[config.mk]
export PLATFORM = asap7
export DESIGN_NAME = unsigned_restoring_div_16by8
export DESIGN_NICKNAME = d
export VERILOG_FILES = /design/src/rtl/unsigned_restoring_div_16by8.sv
export SDC_FILE = /design/constraint.sdc
export NUM_CORES = 1
export LEC_CHECK = 0
export ABC_AREA = 1
export BUFFER_PORTS_ARGS = -buffer_cell BUFx2_ASAP7_75t_R
export CAP_MARGIN = 20
export CORE_MARGIN = 2
export CORE_UTILIZATION = 40
export CORNER = BC
export CTS_CLUSTER_SIZE = 25
export DETAILED_ROUTE_END_ITERATION = 8
export GPL_TIMING_DRIVEN = 0
export HOLD_SLACK_MARGIN = 6.0
export PLACE_DENSITY_LB_ADDON = 0.08
export SYNTH_ARGS = -nofsm -noshare
export SYNTH_HDL_FRONTEND = slang
export SYNTH_SLANG_ARGS = --single-unit
[constraint.sdc]
# times in ps, capacitances in fF
create_clock -name clk -period 186 [get_ports clk]
set_input_delay 9.3 -clock clk [delete_from_list [all_inputs] [get_ports clk]]
set_output_delay 9.3 -clock clk [all_outputs]
set_load 0.5 [all_outputs]
[src/rtl/unsigned_restoring_div_16by8.sv]
// Sequential radix-2 restoring divider: 2W-bit dividend / W-bit divisor -> W-bit quotient and remainder.
// One quotient bit per cycle; an early overflow check covers quotient overflow and divide by zero.
module unsigned_restoring_div_16by8 #(
  parameter int W = 8
) (
  input  logic           clk,
  input  logic           rst_n,
  input  logic           in_valid,
  output logic           in_ready,
  input  logic [2*W-1:0] dividend,
  input  logic [W-1:0]   divisor,
  output logic           out_valid,
  input  logic           out_ready,
  output logic [W-1:0]   quotient,
  output logic [W-1:0]   remainder,
  output logic           ovf
);

  localparam int CW = (W > 1) ? $clog2(W) : 1;

  typedef enum logic [1:0] {IDLE, CALC, DONE} state_e;

  state_e         state_q, state_d;
  logic [W:0]     r_q, r_d;
  logic [W-1:0]   q_q, q_d;
  logic [W-1:0]   dvs_q, dvs_d;
  logic [CW-1:0]  cnt_q, cnt_d;
  logic           ovf_q, ovf_d;
  logic [W:0]     trial;

  always_ff @(posedge clk or negedge rst_n) begin
    if (!rst_n) begin
      state_q <= IDLE;
      r_q     <= '0;
      q_q     <= '0;
      dvs_q   <= '0;
      cnt_q   <= '0;
      ovf_q   <= 1'b0;
    end else begin
      state_q <= state_d;
      r_q     <= r_d;
      q_q     <= q_d;
      dvs_q   <= dvs_d;
      cnt_q   <= cnt_d;
      ovf_q   <= ovf_d;
    end
  end

  always_comb begin
    state_d   = state_q;
    r_d       = r_q;
    q_d       = q_q;
    dvs_d     = dvs_q;
    cnt_d     = cnt_q;
    ovf_d     = ovf_q;
    in_ready  = 1'b0;
    out_valid = 1'b0;
    // Q doubles as the dividend low half: its MSB shifts into R as quotient bits enter the LSB.
    trial     = {r_q[W-1:0], q_q[W-1]};
    unique case (state_q)
      IDLE: begin
        in_ready = 1'b1;
        if (in_valid) begin
          dvs_d = divisor;
          if (dividend[2*W-1:W] >= divisor) begin
            q_d     = '1;
            r_d     = '0;
            ovf_d   = 1'b1;
            state_d = DONE;
          end else begin
            r_d     = {1'b0, dividend[2*W-1:W]};
            q_d     = dividend[W-1:0];
            cnt_d   = '0;
            ovf_d   = 1'b0;
            state_d = CALC;
          end
        end
      end
      CALC: begin
        if (trial >= {1'b0, dvs_q}) begin
          r_d = trial - {1'b0, dvs_q};
          q_d = {q_q[W-2:0], 1'b1};
        end else begin
          r_d = trial;
          q_d = {q_q[W-2:0], 1'b0};
        end
        cnt_d = cnt_q + CW'(1);
        if (cnt_q == CW'(W-1)) begin
          cnt_d   = '0;
          state_d = DONE;
        end
      end
      DONE: begin
        out_valid = 1'b1;
        if (out_ready) state_d = IDLE;
      end
      default: state_d = IDLE;
    endcase
  end

  assign quotient  = q_q;
  assign remainder = r_q[W-1:0];
  assign ovf       = ovf_q;

endmodule

Yosys cells after proc, flatten, opt, wreduce, memory -nomap -nowiden
Index checks and enable logic that the tools add are counted.
- muxes and demuxes: 20
- magnitude comparators: 2
- reduce and logical (&&, ||, !) cells: 6
- eq/ne operators: 7
- add/sub/neg operators: 2
- operators by type and width (cell ; number):
    $mux W8 ; 5
    $pmux W8 S2 ; 2
    $ge A9 B8 Y1 ; 1
    $mux W3 ; 3
    $ge A8 B8 Y1 ; 1
    $mux W2 ; 4
    $ne A2 B2 Y1 const B ; 4
    $sub A8 B8 Y8 ; 1
    $pmux W2 S3 ; 1
    $pmux W3 S2 ; 1
    $reduce_and A3 Y1 ; 2
    $mux W1 ; 4
    $reduce_and A2 Y1 ; 2
    $add A3 B1 Y3 const B ; 1
    $eq A3 B3 Y1 const B ; 1
    $eq A2 B1 Y1 const B ; 1
    $eq A2 B2 Y1 const B ; 1
    $logic_not A2 Y1 ; 1
    $reduce_bool A2 Y1 ; 1
- word-level logic and storage cells: 43
- output and inout bits: 19
- bits of input ports: 28
- bits in registers: 30

Depth between registers and ports, before layout
Gate-level depths: netlist of the first run.
- depth after elaboration: 4
- gate-level depth with buffers: 11

Worst setup path before layout of the first run
No wires, ideal clock.
- path type: flip-flop to flip-flop
- from: register q_q[7], in the netlist quotient[7]
- to: register r_q[6]
- arrival time: 189.9 ps
- setup slack: -18.9 ps
- cell stages (with the launch flop): 11
- buffers on the path: 0
- required time: 171.0 ps
- setup time: 15.0 ps
- cell sequence: DFFASRHQNx1 -> NAND2x1 -> INVx1 -> FAx1 -> INVx1 -> OAI21x1 -> AOI21x1 -> XNOR2x2 -> AOI21x1 -> NAND2x1 -> AOI21x1
- word-level cells in the longest chain between the ends: 3
- elaborated cells between the ends (all ways): 4
- those cells by class: 1 x add/sub; 1 x order compare; 2 x mux
- RTL lines (item ; RTL line ; RTL):
    start: declaration ; 25 ; logic [W-1:0] q_q, q_d;
    start signal: assignment ; 42 ; q_q <= q_d;
    $sub A8 B8 Y8 or $ge A9 B8 Y1 (tied branches) ; 81, 80 ;
    $mux W8 * ; 80 ; if (trial >= {1'b0, dvs_q}) begin
    $pmux W8 S2 * ; 60 ; unique case (state_q)
    end signal: assignment ; 41 ; r_q <= r_d;
    end: declaration ; 24 ; logic [W:0] r_q, r_d;
Mark *: on every way between the ends. The rest lies on a longest branch, timed or not.
A chain may end at the register's enable or synchronous reset.

Worst setup path in the final report of the first run
- from: register dvs_q[0]
- to: register r_q[6]
- word-level cells in the longest chain between the ends: 3
- elaborated cells between the ends (all ways): 4
- those cells by class: 1 x add/sub; 1 x order compare; 2 x mux
- RTL lines (item ; RTL line ; RTL):
    start: declaration ; 26 ; logic [W-1:0] dvs_q, dvs_d;
    start signal: assignment ; 43 ; dvs_q <= dvs_d;
    $sub A8 B8 Y8 or $ge A9 B8 Y1 (tied branches) ; 81, 80 ;
    $mux W8 * ; 80 ;
    $pmux W8 S2 * ; 60 ;
Marks and branches as above.

==> impl_results.rst, run 1 <==
.. list-table::
   :header-rows: 1

   * - Metric
     - Value
   * - Status
     - complete, but fails checks
   * - Maximum clock path buffer count
     - 2
   * - Final number of max-transition violations
     - 0
   * - Critical path required time
     - between 200 and 250 ps
   * - DRT iter0 DRCs
     - 52
   * - Netlist cell types
     - 26
   * - CTS Buf Count
     - 5
   * - All-Layer GR Usage
     - about 5.8%
   * - # port buffers
     - 46
   * - Clock edge transition at the registers on the reported setup and hold paths
     - approximately 24 ps
   * - Post-layout instance count excluding filler cells
     - approximately 540
   * - Gp weighted congestion
     - ~0.56
   * - DPL Wire Length
     - approximately 620 um
   * - Placed cell count
     - 435
   * - Vias per Instance
     - 5.56
   * - FP Rows
     - 34
   * - Worst min-delay path category
     - input pin to asynchronous set/reset pin
   * - Setup repair after global routing missed its margin
     - true
   * - Final setup violation count
     - 9
   * - Final Routed Wirelength
     - 834 um
   * - Overflow after GRT
     - 0
   * - Setup CP Type
     - flip-flop to flip-flop
   * - Number of maximum-capacitance constraint violations
     - 0
   * - DRC violations left
     - 0
   * - Sinks on Clock Net
     - 30
   * - Cell area after technology mapping
     - around 36 um^2
   * - Minimum hold slack
     - 4.62 ps
   * - Endpoint class of the critical path
     - flip-flop
   * - First-pass iteration count of the detailed router
     - 3
   * - Effective utilization at floorplan
     - between 40 and 50%
   * - Worst r2r path cells
     - 11
   * - Area growth from synthesis to final layout
     - 43.7%
   * - Lkg Pwr
     - about 27 nW
   * - Number of failing hold endpoints at the final stage
     - 0
   * - Period minus WS final
     - approximately 200 ps
   * - Setup WS post-layout
     - -18.8 ps
   * - Maximum fanout along the worst path
     - 6
   * - Post-synthesis instance total
     - just under 300
   * - Yosys top cell by area
     - DFFASRHQNx1_ASAP7_75t_R
   * - Die Wd
     - approximately 13 um
   * - Synthesis Warnings
     - 1
   * - Startpoint class of the critical path
     - flip-flop
   * - Endpoint arrival time on the critical path
     - ~230 ps
   * - Ratio of total power to cell area
     - around 56000 mW/mm^2
   * - Detail Route Antenna Nets
     - 0
   * - Cell types occupying the most area after synthesis
     - DFFASRHQNx1_ASAP7_75t_R 32%, NOR2x1_ASAP7_75t_R 12%, AOI21x1_ASAP7_75t_R 11%
   * - Max rail drop VDD
     - 0.0150 V
   * - Clk Latency, worst-skew pair
     - ~39 ps
   * - Most common library cell in the layout ignoring fill and taps
     - BUFx2_ASAP7_75t_R
   * - Commonest cells after routing, fill and taps aside
     - 115 x BUFx2_ASAP7_75t_R, 48 x INVx1_ASAP7_75t_R, 47 x NOR2x1_ASAP7_75t_R
   * - Worst Skew
     - about 4 ps
   * - Final worst path period share
     - 110%
   * - Die Ht
     - ~13 um
   * - Fraction of post-synthesis cell area in the top cell type by area
     - between 30% and 40%
   * - Source of the critical timing path
     - dvs_q[0]
   * - Total via count in the routed design
     - 3016
   * - Root buffer selected by CTS
     - BUFx2_ASAP7_75t_R
   * - Launching point of the worst reg2reg path
     - dvs_q[0]
   * - CTS tree
     - done
   * - Diode insertion count for antenna repair
     - 0
   * - Fraction of the yosys area taken by sequential cells
     - between 30% and 40%
   * - Capture point of the worst path
     - r_q[6]
   * - Number of global-route vias before repair
     - 2916
   * - FF-to-FF End
     - r_q[6]
   * - Number of placed I/O pins
     - 47
   * - Number of register bits inferred by synthesis
     - 30
   * - Floorplan core area
     - 86.3 um^2
   * - H-tree levels
     - 2
   * - Floorplan die area
     - between 150 and 200 um^2
   * - Least-Margin Pin Slew
     - approximately 110 ps
   * - Slew HR
     - 66.9%
   * - Violations in the final reports
     - negative setup slack
   * - Largest net degree at the start of global routing
     - 31
   * - Average wire per standard cell
     - about 1.5 um
   * - Register-to-Register Setup Slack
     - -19 ps
   * - Number of nets in the final layout
     - 502
   * - Avg Synthesized Cell Area
     - 0.123 um^2
   * - Share of layout cells above drive strength 1
     - between 40% and 50%
   * - Global-route wire length before repair
     - about 1400 um
   * - Highest achievable clock rate
     - a little under 5000 MHz
## stage by stage
stage | worst slack (ps) | instance area (um^2) | setup TNS [ps] | util (%) | total power (W)
after global placement | -36.9 | 42.6 | -430 | 49.3 | 0.00231
after CTS | -17.0 | 51.1 | -141 | 59.3 | 0.00285
after detailed placement | -37.3 | 42.6 | -420 | 49.3 | 0.00232
after global routing | -25.5 | 51.5 | -207 | 59.7 | 0.00299
final | -18.8 | 51.5 | -142 | 59.7 | 0.00287
after floorplan | -17.6 | 37.2 | -139 | - | 0.00206
## cell families after synthesis
| logic type | after synthesis | share of synthesized area (%) |
|---|---|---|
| other cells | 1 | 0.122 |
| compound gates | 86 | 27.5 |
| buf+inv | 63 | 8.95 |
| flops | 30 | 31.7 |
| fa+ha+maj | 2 | 0.936 |
| simple gates | 93 | 23.1 |
| xor+xnor | 17 | 7.65 |
## sequential cells by signal (all words and copies together), names as in the netlist
register	count
state_q	2
cnt_q	3
dvs_q	8
r_q	8
ovf	1
quotient	8
## final cells by class
type                       instances  area, um^2
multi-input combinational        198        21.4
inverter                          55        2.51
sequential                        30        11.4
fill                             533        34.8
buffer                             8       0.787
clock buffer                       7       0.773
clock inverter                     1      0.0875
tie                               30        1.31
tap                               68        1.98
timing repair buffer             145        11.3
## synth_stat cells (all sizes together)
| cell | n |
|---|---|
| INV | 55 |
| NOR2 | 49 |
| AOI21 | 34 |
| DFFASRHQN | 30 |
| NAND2 | 27 |
| OAI21 | 17 |
| AO21 | 14 |
| AND2 | 12 |
| XOR2 | 12 |
| OA21 | 10 |
| BUF | 8 |
| OAI22 | 8 |
| XNOR2 | 5 |
| AND3 | 2 |
| NAND3 | 2 |
| AOI221 | 1 |
| AOI22 | 1 |
| FA | 1 |
| MAJ | 1 |
| OA22 | 1 |
| OR2 | 1 |
| TIEHI | 1 |
## critical path, cell delays in order, from the launching register on
cell                     delay [ps]
DFFASRHQNx1_ASAP7_75t_R          48
BUFx3_ASAP7_75t_R                18
XOR2x2_ASAP7_75t_R               26
NOR2x1_ASAP7_75t_R                9
NAND2x1_ASAP7_75t_R              12
OAI21x1_ASAP7_75t_R              11
INVx1_ASAP7_75t_R                10
OAI21x1_ASAP7_75t_R              12
BUFx6f_ASAP7_75t_R               17
AOI21x1_ASAP7_75t_R              10
NAND2x1_ASAP7_75t_R               8
AOI21x1_ASAP7_75t_R               9
## power breakdown
part	switching, W	total, W	internal, W
Clock	0.0000934	0.000193	0.0000998
Sequential	0.000121	0.000546	0.000424
Combinational	0.00107	0.00213	0.00106
## per-layer routing
metal	vias to the layer above	GRT usage [%]	routed length [um]	part of all wire [%]
M1	1244	-	-	-
M2	1608	13.2	332	40
M3	130	11.6	403	48
M4	34	1.62	61	7.3
M5	0	1.86	37	4.4
M6	0	0	0	0
M7	-	0	0	0
## what timing repair did
item | 4_1_cts | 5_1_grt
hold endpoints to repair | 55 | 0
hold buffers | 62 | 0
pin swaps | 9 | 8
setup buffers | 33 | 3
gates resized for setup | 3 | 5
gates cloned | 1 | 0
endpoints found under the setup margin | 19 | 17
## how the worst min path moves through the flow
stage                     depth (start not counted)  slack (ps)          end   startpoint
after global routing                              3           6  quotient[5]        rst_n
final                                             3           5  quotient[5]        rst_n
after detailed placement                          3          25  quotient[5]  dividend[5]
after floorplan                                   0          -8     cnt_q[0]        rst_n
after global placement                            3          25  quotient[5]  dividend[5]
after CTS                                         3           6  quotient[5]        rst_n
Power figures use the tool's default switching activity.
==> inputs of run 2 (changes only) <==
SKIP_CTS_REPAIR_TIMING = 1   (was default)
==> impl_results.rst, run 2 (synthesized netlist as in run 1, its figures left out) <==
.. list-table::
   :header-rows: 1

   * - Metric
     - Value
   * - Status
     - complete, but fails checks
   * - Violations in the final reports
     - negative setup slack
   * - Maximum clock path buffer count
     - 2
   * - Final number of max-transition violations
     - 0
   * - All-Layer GR Usage
     - 5.12%
   * - Largest net degree at the start of global routing
     - 31
   * - Effective utilization at floorplan
     - 41.5%
   * - Final core utilization
     - between 50% and 60%
   * - FILL cells
     - about 540
   * - Slew HR
     - 67.1%
   * - Die Wd
     - between 10 and 15 um
   * - CTS Buf Count
     - 5
   * - Floorplan die area
     - around 180 um^2
   * - CTS tree
     - done
   * - Least-Margin Pin Slew
     - between 100 and 150 ps
   * - DRT iter0 DRCs
     - 20
   * - Cell Area, Placed
     - about 43 um^2
   * - Critical Path Max Stage Delay
     - about 53 ps
   * - Lkg Pwr
     - between 20 and 30 nW
   * - Launching point of the worst reg2reg path
     - quotient[7]
   * - First-pass iteration count of the detailed router
     - 3
   * - Most common library cell in the layout ignoring fill and taps
     - BUFx2_ASAP7_75t_R
   * - Diode insertion count for antenna repair
     - 0
   * - Worst path most repeated cell
     - OAI21x1_ASAP7_75t_R
   * - Endpoint arrival time on the critical path
     - between 200 and 250 ps
   * - Clk Latency, worst-skew pair
     - roughly 38 ps
   * - Worst Skew
     - about 4 ps
   * - Endpoint class of the critical path
     - flip-flop
   * - Number of maximum-capacitance constraint violations
     - 0
   * - Global-route wire length before repair
     - between 1000 and 1500 um
   * - Share of layout cells above drive strength 1
     - 44.9%
   * - Gp weighted congestion
     - between 0.5 and 0.6
   * - Minimum setup slack after placement
     - -37.3 ps
   * - Hold_sp
     - divisor[0]
   * - Post-layout instance count excluding filler cells
     - between 500 and 600
   * - Placed cell count
     - about 440
   * - Total buffers and inverters traversed by the critical path
     - 3
   * - Critical path required time
     - between 200 and 250 ps
   * - Startpoint class of the critical path
     - flip-flop
   * - Average wire per standard cell
     - around 1.5 um
   * - Worst min-delay path category
     - input pin to flip-flop
   * - DPL Wire Length
     - approximately 620 um
   * - Cell family with most CP delay
     - flip-flops
   * - TNS Setup
     - -206 ps
   * - Cells along the critical path
     - BUFx3 > XOR2x2 > NOR2x1 > NAND2x1 > OAI21x1 > INVx1 > OAI21x1 > BUFx3 > NAND2x1 > OAI21x1 > AOI21x1
   * - FP Rows
     - 34
   * - Area growth from synthesis to final layout
     - 44.0%
   * - Cell with the largest stage delay on the worst path
     - DFFASRHQNx1_ASAP7_75t_R
   * - DRC violations left
     - 0
   * - Period minus WS final
     - between 200 and 250 ps
   * - Floorplan core area
     - between 80 and 90 um^2
   * - Detail Route Antenna Nets
     - 0
   * - Overflow after GRT
     - 0
   * - Setup WS post-layout
     - -25.5 ps
   * - Highest achievable clock rate
     - about 4700 MHz
   * - Maximum fanout along the worst path
     - 4
   * - Setup repair after global routing missed its margin
     - true
   * - # port buffers
     - 46
   * - Number of global-route vias before repair
     - ~2400
   * - Number of placed I/O pins
     - between 40 and 50
   * - Number of nets in the final layout
     - a little over 500
   * - Ratio of total power to cell area
     - 55200 mW/mm^2
   * - Final Routed Wirelength
     - approximately 800 um
   * - Final design area excluding fillers
     - around 52 um^2
   * - Final worst path period share
     - 114%
   * - Setup CP Type
     - flip-flop to flip-flop
   * - Commonest cells after routing, fill and taps aside
     - 118 x BUFx2_ASAP7_75t_R, 48 x INVx1_ASAP7_75t_R, 48 x NOR2x1_ASAP7_75t_R
   * - Sinks on Clock Net
     - 30
   * - Source of the critical timing path
     - quotient[7]
   * - Max rail drop VDD
     - approximately 0.017 V
   * - Total via count in the routed design
     - between 2000 and 3000
   * - Root buffer selected by CTS
     - BUFx2_ASAP7_75t_R
   * - H-tree levels
     - 2
   * - Clock edge transition at the registers on the reported setup and hold paths
     - approximately 23 ps
   * - Number of failing hold endpoints at the final stage
     - 0
   * - Vias per Instance
     - around 5.4
   * - Final setup violation count
     - 9
   * - Die Ht
     - about 13 um
[run 2: cell count changes in the layout (fill, tap and decap cells not counted)]
cell / change
BUFx2_ASAP7_75t_R: +3
BUFx3_ASAP7_75t_R: +1
BUFx6f_ASAP7_75t_R: -1
INVx2_ASAP7_75t_R: -1
INVx3_ASAP7_75t_R: +1
NOR2x1_ASAP7_75t_R: +1
NOR2x2_ASAP7_75t_R: -1
[run 2: worst reg2reg max path, stage by stage, from the launching register on]
cell and delay, ps:
DFFASRHQNx1_ASAP7_75t_R 53, BUFx3_ASAP7_75t_R 19, XOR2x2_ASAP7_75t_R 25, NOR2x1_ASAP7_75t_R 8, NAND2x1_ASAP7_75t_R 10, OAI21x1_ASAP7_75t_R 11
INVx1_ASAP7_75t_R 11, OAI21x1_ASAP7_75t_R 14, BUFx3_ASAP7_75t_R 17, NAND2x1_ASAP7_75t_R 9, OAI21x1_ASAP7_75t_R 9, AOI21x1_ASAP7_75t_R 10
[run 2: worst paths after layout]
check | to | slack [ps] | cells after the start
min | dvs_q[0] | 8 | 4
max reg2reg | r_q[7] | -26 | 11
min reg2reg | cnt_q[2] | 41 | 1
min in group asynchronous | quotient[5] | 16 | 4
max in group asynchronous | dvs_q[7] | 143 | 4
max | r_q[7] | -26 | 11
[run 2: layout make-up]
cell class	count	area, um^2	share of cell area [%]
buffer	8	0.758	1.47
clock buffer	7	0.773	1.50
clock inverter	1	0.0875	0.169
inverter	55	2.52	4.89
multi-input combinational	198	21.3	41.3
sequential	30	11.4	22.0
tap	68	1.98	3.84
tie	30	1.31	2.54
timing repair buffer	148	11.5	22.2
[run 2: metrics by stage]
| step | power [W] | hold WS (ps) |
|---|---|---|
| after floorplan | 0.00206 | -7.60 |
| after global placement | 0.00231 | 24.7 |
| after detailed placement | 0.00232 | 25.0 |
| after CTS | 0.00251 | -19.2 |
| after global routing | 0.00298 | 6.75 |
| final | 0.00285 | 7.68 |
[run 2: report_power, final]
part,switching (W),internal (W),leakage [nW]
logic,0.00104,0.00106,23.0
clock network,0.0000911,0.0000997,0.663
registers,0.000137,0.000424,3.48
[run 2: layer usage]
metal	vias to the layer above	global-route usage, %	wire, um
M1	1248	-	-
M6	0	0	0
M7	-	0	0
M5	0	1.95	40
M3	107	9.50	384
M4	34	2.25	53
M2	1556	11.4	326
==> inputs of run 3 (changes only) <==
SETUP_SLACK_MARGIN = 15.0   (was default)
==> impl_results.rst, run 3 (synthesized netlist as in run 1, its figures left out) <==
.. list-table::
   :header-rows: 1

   * - Metric
     - Value
   * - Total via count in the routed design
     - about 3000
   * - Clk Latency, worst-skew pair
     - roughly 38 ps
   * - CTS tree
     - done
   * - Endpoint class of the critical path
     - flip-flop
   * - DRT iter0 DRCs
     - between 40 and 50
   * - CTS Buf Count
     - 5
   * - Minimum setup slack after placement
     - -36.5 ps
   * - Setup repair after global routing missed its margin
     - true
   * - Critical path required time
     - approximately 210 ps
   * - Effective utilization at floorplan
     - 41.5%
   * - Worst Skew
     - about 3.9 ps
   * - Vias per Instance
     - between 5 and 6
   * - M2 wire length
     - around 330 um
   * - Area of combinational cells with multiple inputs
     - about 21 um^2
   * - Register-to-Register Setup Slack
     - -25 ps
   * - Number of placed I/O pins
     - 47
   * - Min-Delay Path Depth
     - 5
   * - Setup CP Type
     - flip-flop to flip-flop
   * - Slew HR
     - around 68%
   * - Final worst path period share
     - 114%
   * - Status
     - complete, but fails checks
   * - Max rail drop VDD
     - ~0.014 V
   * - Gp weighted congestion
     - between 0.5 and 0.6
   * - Flip-flop and latch area
     - between 10 and 15 um^2
   * - Endpoint arrival time on the critical path
     - between 200 and 250 ps
   * - Detail Route Antenna Nets
     - 0
   * - Placed cell count
     - ~440
   * - Worst r2r path cells
     - 10
   * - Final core utilization
     - approximately 60%
   * - Number of global-route vias before repair
     - ~2500
   * - Sinks on Clock Net
     - 30
   * - FF-to-FF End
     - r_q[6]
   * - Overflow after GRT
     - 0
   * - Final number of max-transition violations
     - 0
   * - FP Rows
     - 34
   * - Violations in the final reports
     - negative setup slack
   * - Largest net degree at the start of global routing
     - 31
   * - Most common library cell in the layout ignoring fill and taps
     - BUFx2_ASAP7_75t_R
   * - Floorplan die area
     - roughly 180 um^2
   * - M4 Wirelength
     - ~50 um
   * - FILL cells
     - just over 500
   * - Setup WS post-layout
     - -25.4 ps
   * - Average wire per standard cell
     - 1.50 um
   * - TNS Setup
     - -194 ps
   * - Cell Area, Placed
     - 42.6 um^2
   * - Share of layout cells above drive strength 1
     - 45.7%
   * - Root buffer selected by CTS
     - BUFx2_ASAP7_75t_R
   * - Die Ht
     - between 10 and 15 um
   * - First-pass iteration count of the detailed router
     - 3
   * - Die Wd
     - around 13 um
   * - Maximum fanout along the worst path
     - 5
   * - H-tree levels
     - 2
   * - Final Routed Wirelength
     - 819 um
   * - Startpoint class of the critical path
     - flip-flop
   * - Final design area excluding fillers
     - between 50 and 60 um^2
   * - Number of maximum-capacitance constraint violations
     - 0
   * - Launching point of the worst reg2reg path
     - quotient[7]
   * - Highest achievable clock rate
     - 4730 MHz
   * - Floorplan core area
     - ~86 um^2
   * - Least-Margin Pin Slew
     - around 100 ps
   * - Global-route wire length before repair
     - about 1200 um
   * - Routed wire length on M3
     - slightly above 400 um
   * - Area growth from synthesis to final layout
     - 45.5%
   * - End of the worst hold path
     - quotient[5]
   * - Worst min-delay path category
     - input pin to flip-flop
   * - Number of nets in the final layout
     - between 500 and 600
   * - Number of failing hold endpoints at the final stage
     - 0
   * - # port buffers
     - 46
   * - Maximum clock path buffer count
     - 2
   * - Lkg Pwr
     - about 28 nW
   * - Hold_sp
     - dividend[5]
   * - Post-layout instance count excluding filler cells
     - roughly 550
   * - Diode insertion count for antenna repair
     - 0
   * - Commonest cells after routing, fill and taps aside
     - 111 x BUFx2_ASAP7_75t_R, 47 x INVx1_ASAP7_75t_R, 46 x BUFx3_ASAP7_75t_R, 46 x NOR2x1_ASAP7_75t_R, 34 x AOI21x1_ASAP7_75t_R
   * - DRC violations left
     - 0
   * - Ratio of total power to cell area
     - 56300 mW/mm^2
   * - Final setup violation count
     - 9
   * - All-Layer GR Usage
     - 5.06%
   * - DPL Wire Length
     - 611 um
   * - Period minus WS final
     - between 200 and 250 ps
   * - Clock edge transition at the registers on the reported setup and hold paths
     - around 23 ps
run 3: layout make-up:
cell class / count / area share [%]
Sequential cell: 30 / 21.8
Tap cell: 68 / 3.80
Multi-Input combinational cell: 198 / 41.1
Tie cell: 30 / 2.52
Buffer: 8 / 1.57
Timing Repair Buffer: 150 / 22.7
Inverter: 55 / 4.89
Clock buffer: 8 / 1.62
run 3: power by group:
group          total (W)  switching, W  internal, W
registers       0.000559      0.000134     0.000424
clock network   0.000189     0.0000856     0.000103
logic            0.00219       0.00107      0.00112
total            0.00293       0.00129      0.00165
run 3: worst max path at each step:
| stage | from | to | slack (ps) | cells after the start |
|---|---|---|---|---|
| 2_1_floorplan | r_q[0] | r_q[0] | -18 | 8 |
| 3_3_place_gp | r_q[0] | r_q[0] | -35 | 8 |
| 5_1_grt | quotient[7] | r_q[6] | -34 | 10 |
| 6_report | quotient[7] | r_q[6] | -25 | 10 |
| 4_1_cts | r_q[0] | r_q[3] | -41 | 8 |
| 3_5_place_dp | r_q[0] | r_q[3] | -37 | 8 |
run 3: metal layers:
| layer | share of wire, % | up-vias | global-route usage, % |
|---|---|---|---|
| M1 | - | 1253 | - |
| M2 | 40 | 1590 | 11.1 |
| M3 | 50 | 112 | 9.82 |
| M4 | 6.1 | 38 | 1.88 |
| M5 | 4.2 | 0 | 1.83 |
| M6 | 0 | 0 | 0 |
| M7 | 0 | - | 0 |
run 3: stage by stage:
| step | hold WS, ps | total power, W |
|---|---|---|
| 2_1_floorplan | -7.60 | 0.00207 |
| 3_3_place_gp | 24.7 | 0.00231 |
| 3_5_place_dp | 24.9 | 0.00232 |
| 4_1_cts | -17.9 | 0.00251 |
| 5_1_grt | 6.18 | 0.00306 |
| 6_report | 5.87 | 0.00293 |
run 3: critical path, cell delays in order (launching register included):
cell and delay [ps]:
DFFASRHQNx1_ASAP7_75t_R 58, NAND2x1_ASAP7_75t_R 23, INVx1_ASAP7_75t_R 13, FAx1_ASAP7_75t_R 21, INVx1_ASAP7_75t_R 11, OAI21x1_ASAP7_75t_R 14
AOI21x1_ASAP7_75t_R 9, XNOR2x2_ASAP7_75t_R 20, AOI21x1_ASAP7_75t_R 10, NAND2x1_ASAP7_75t_R 8, AOI21x1_ASAP7_75t_R 9
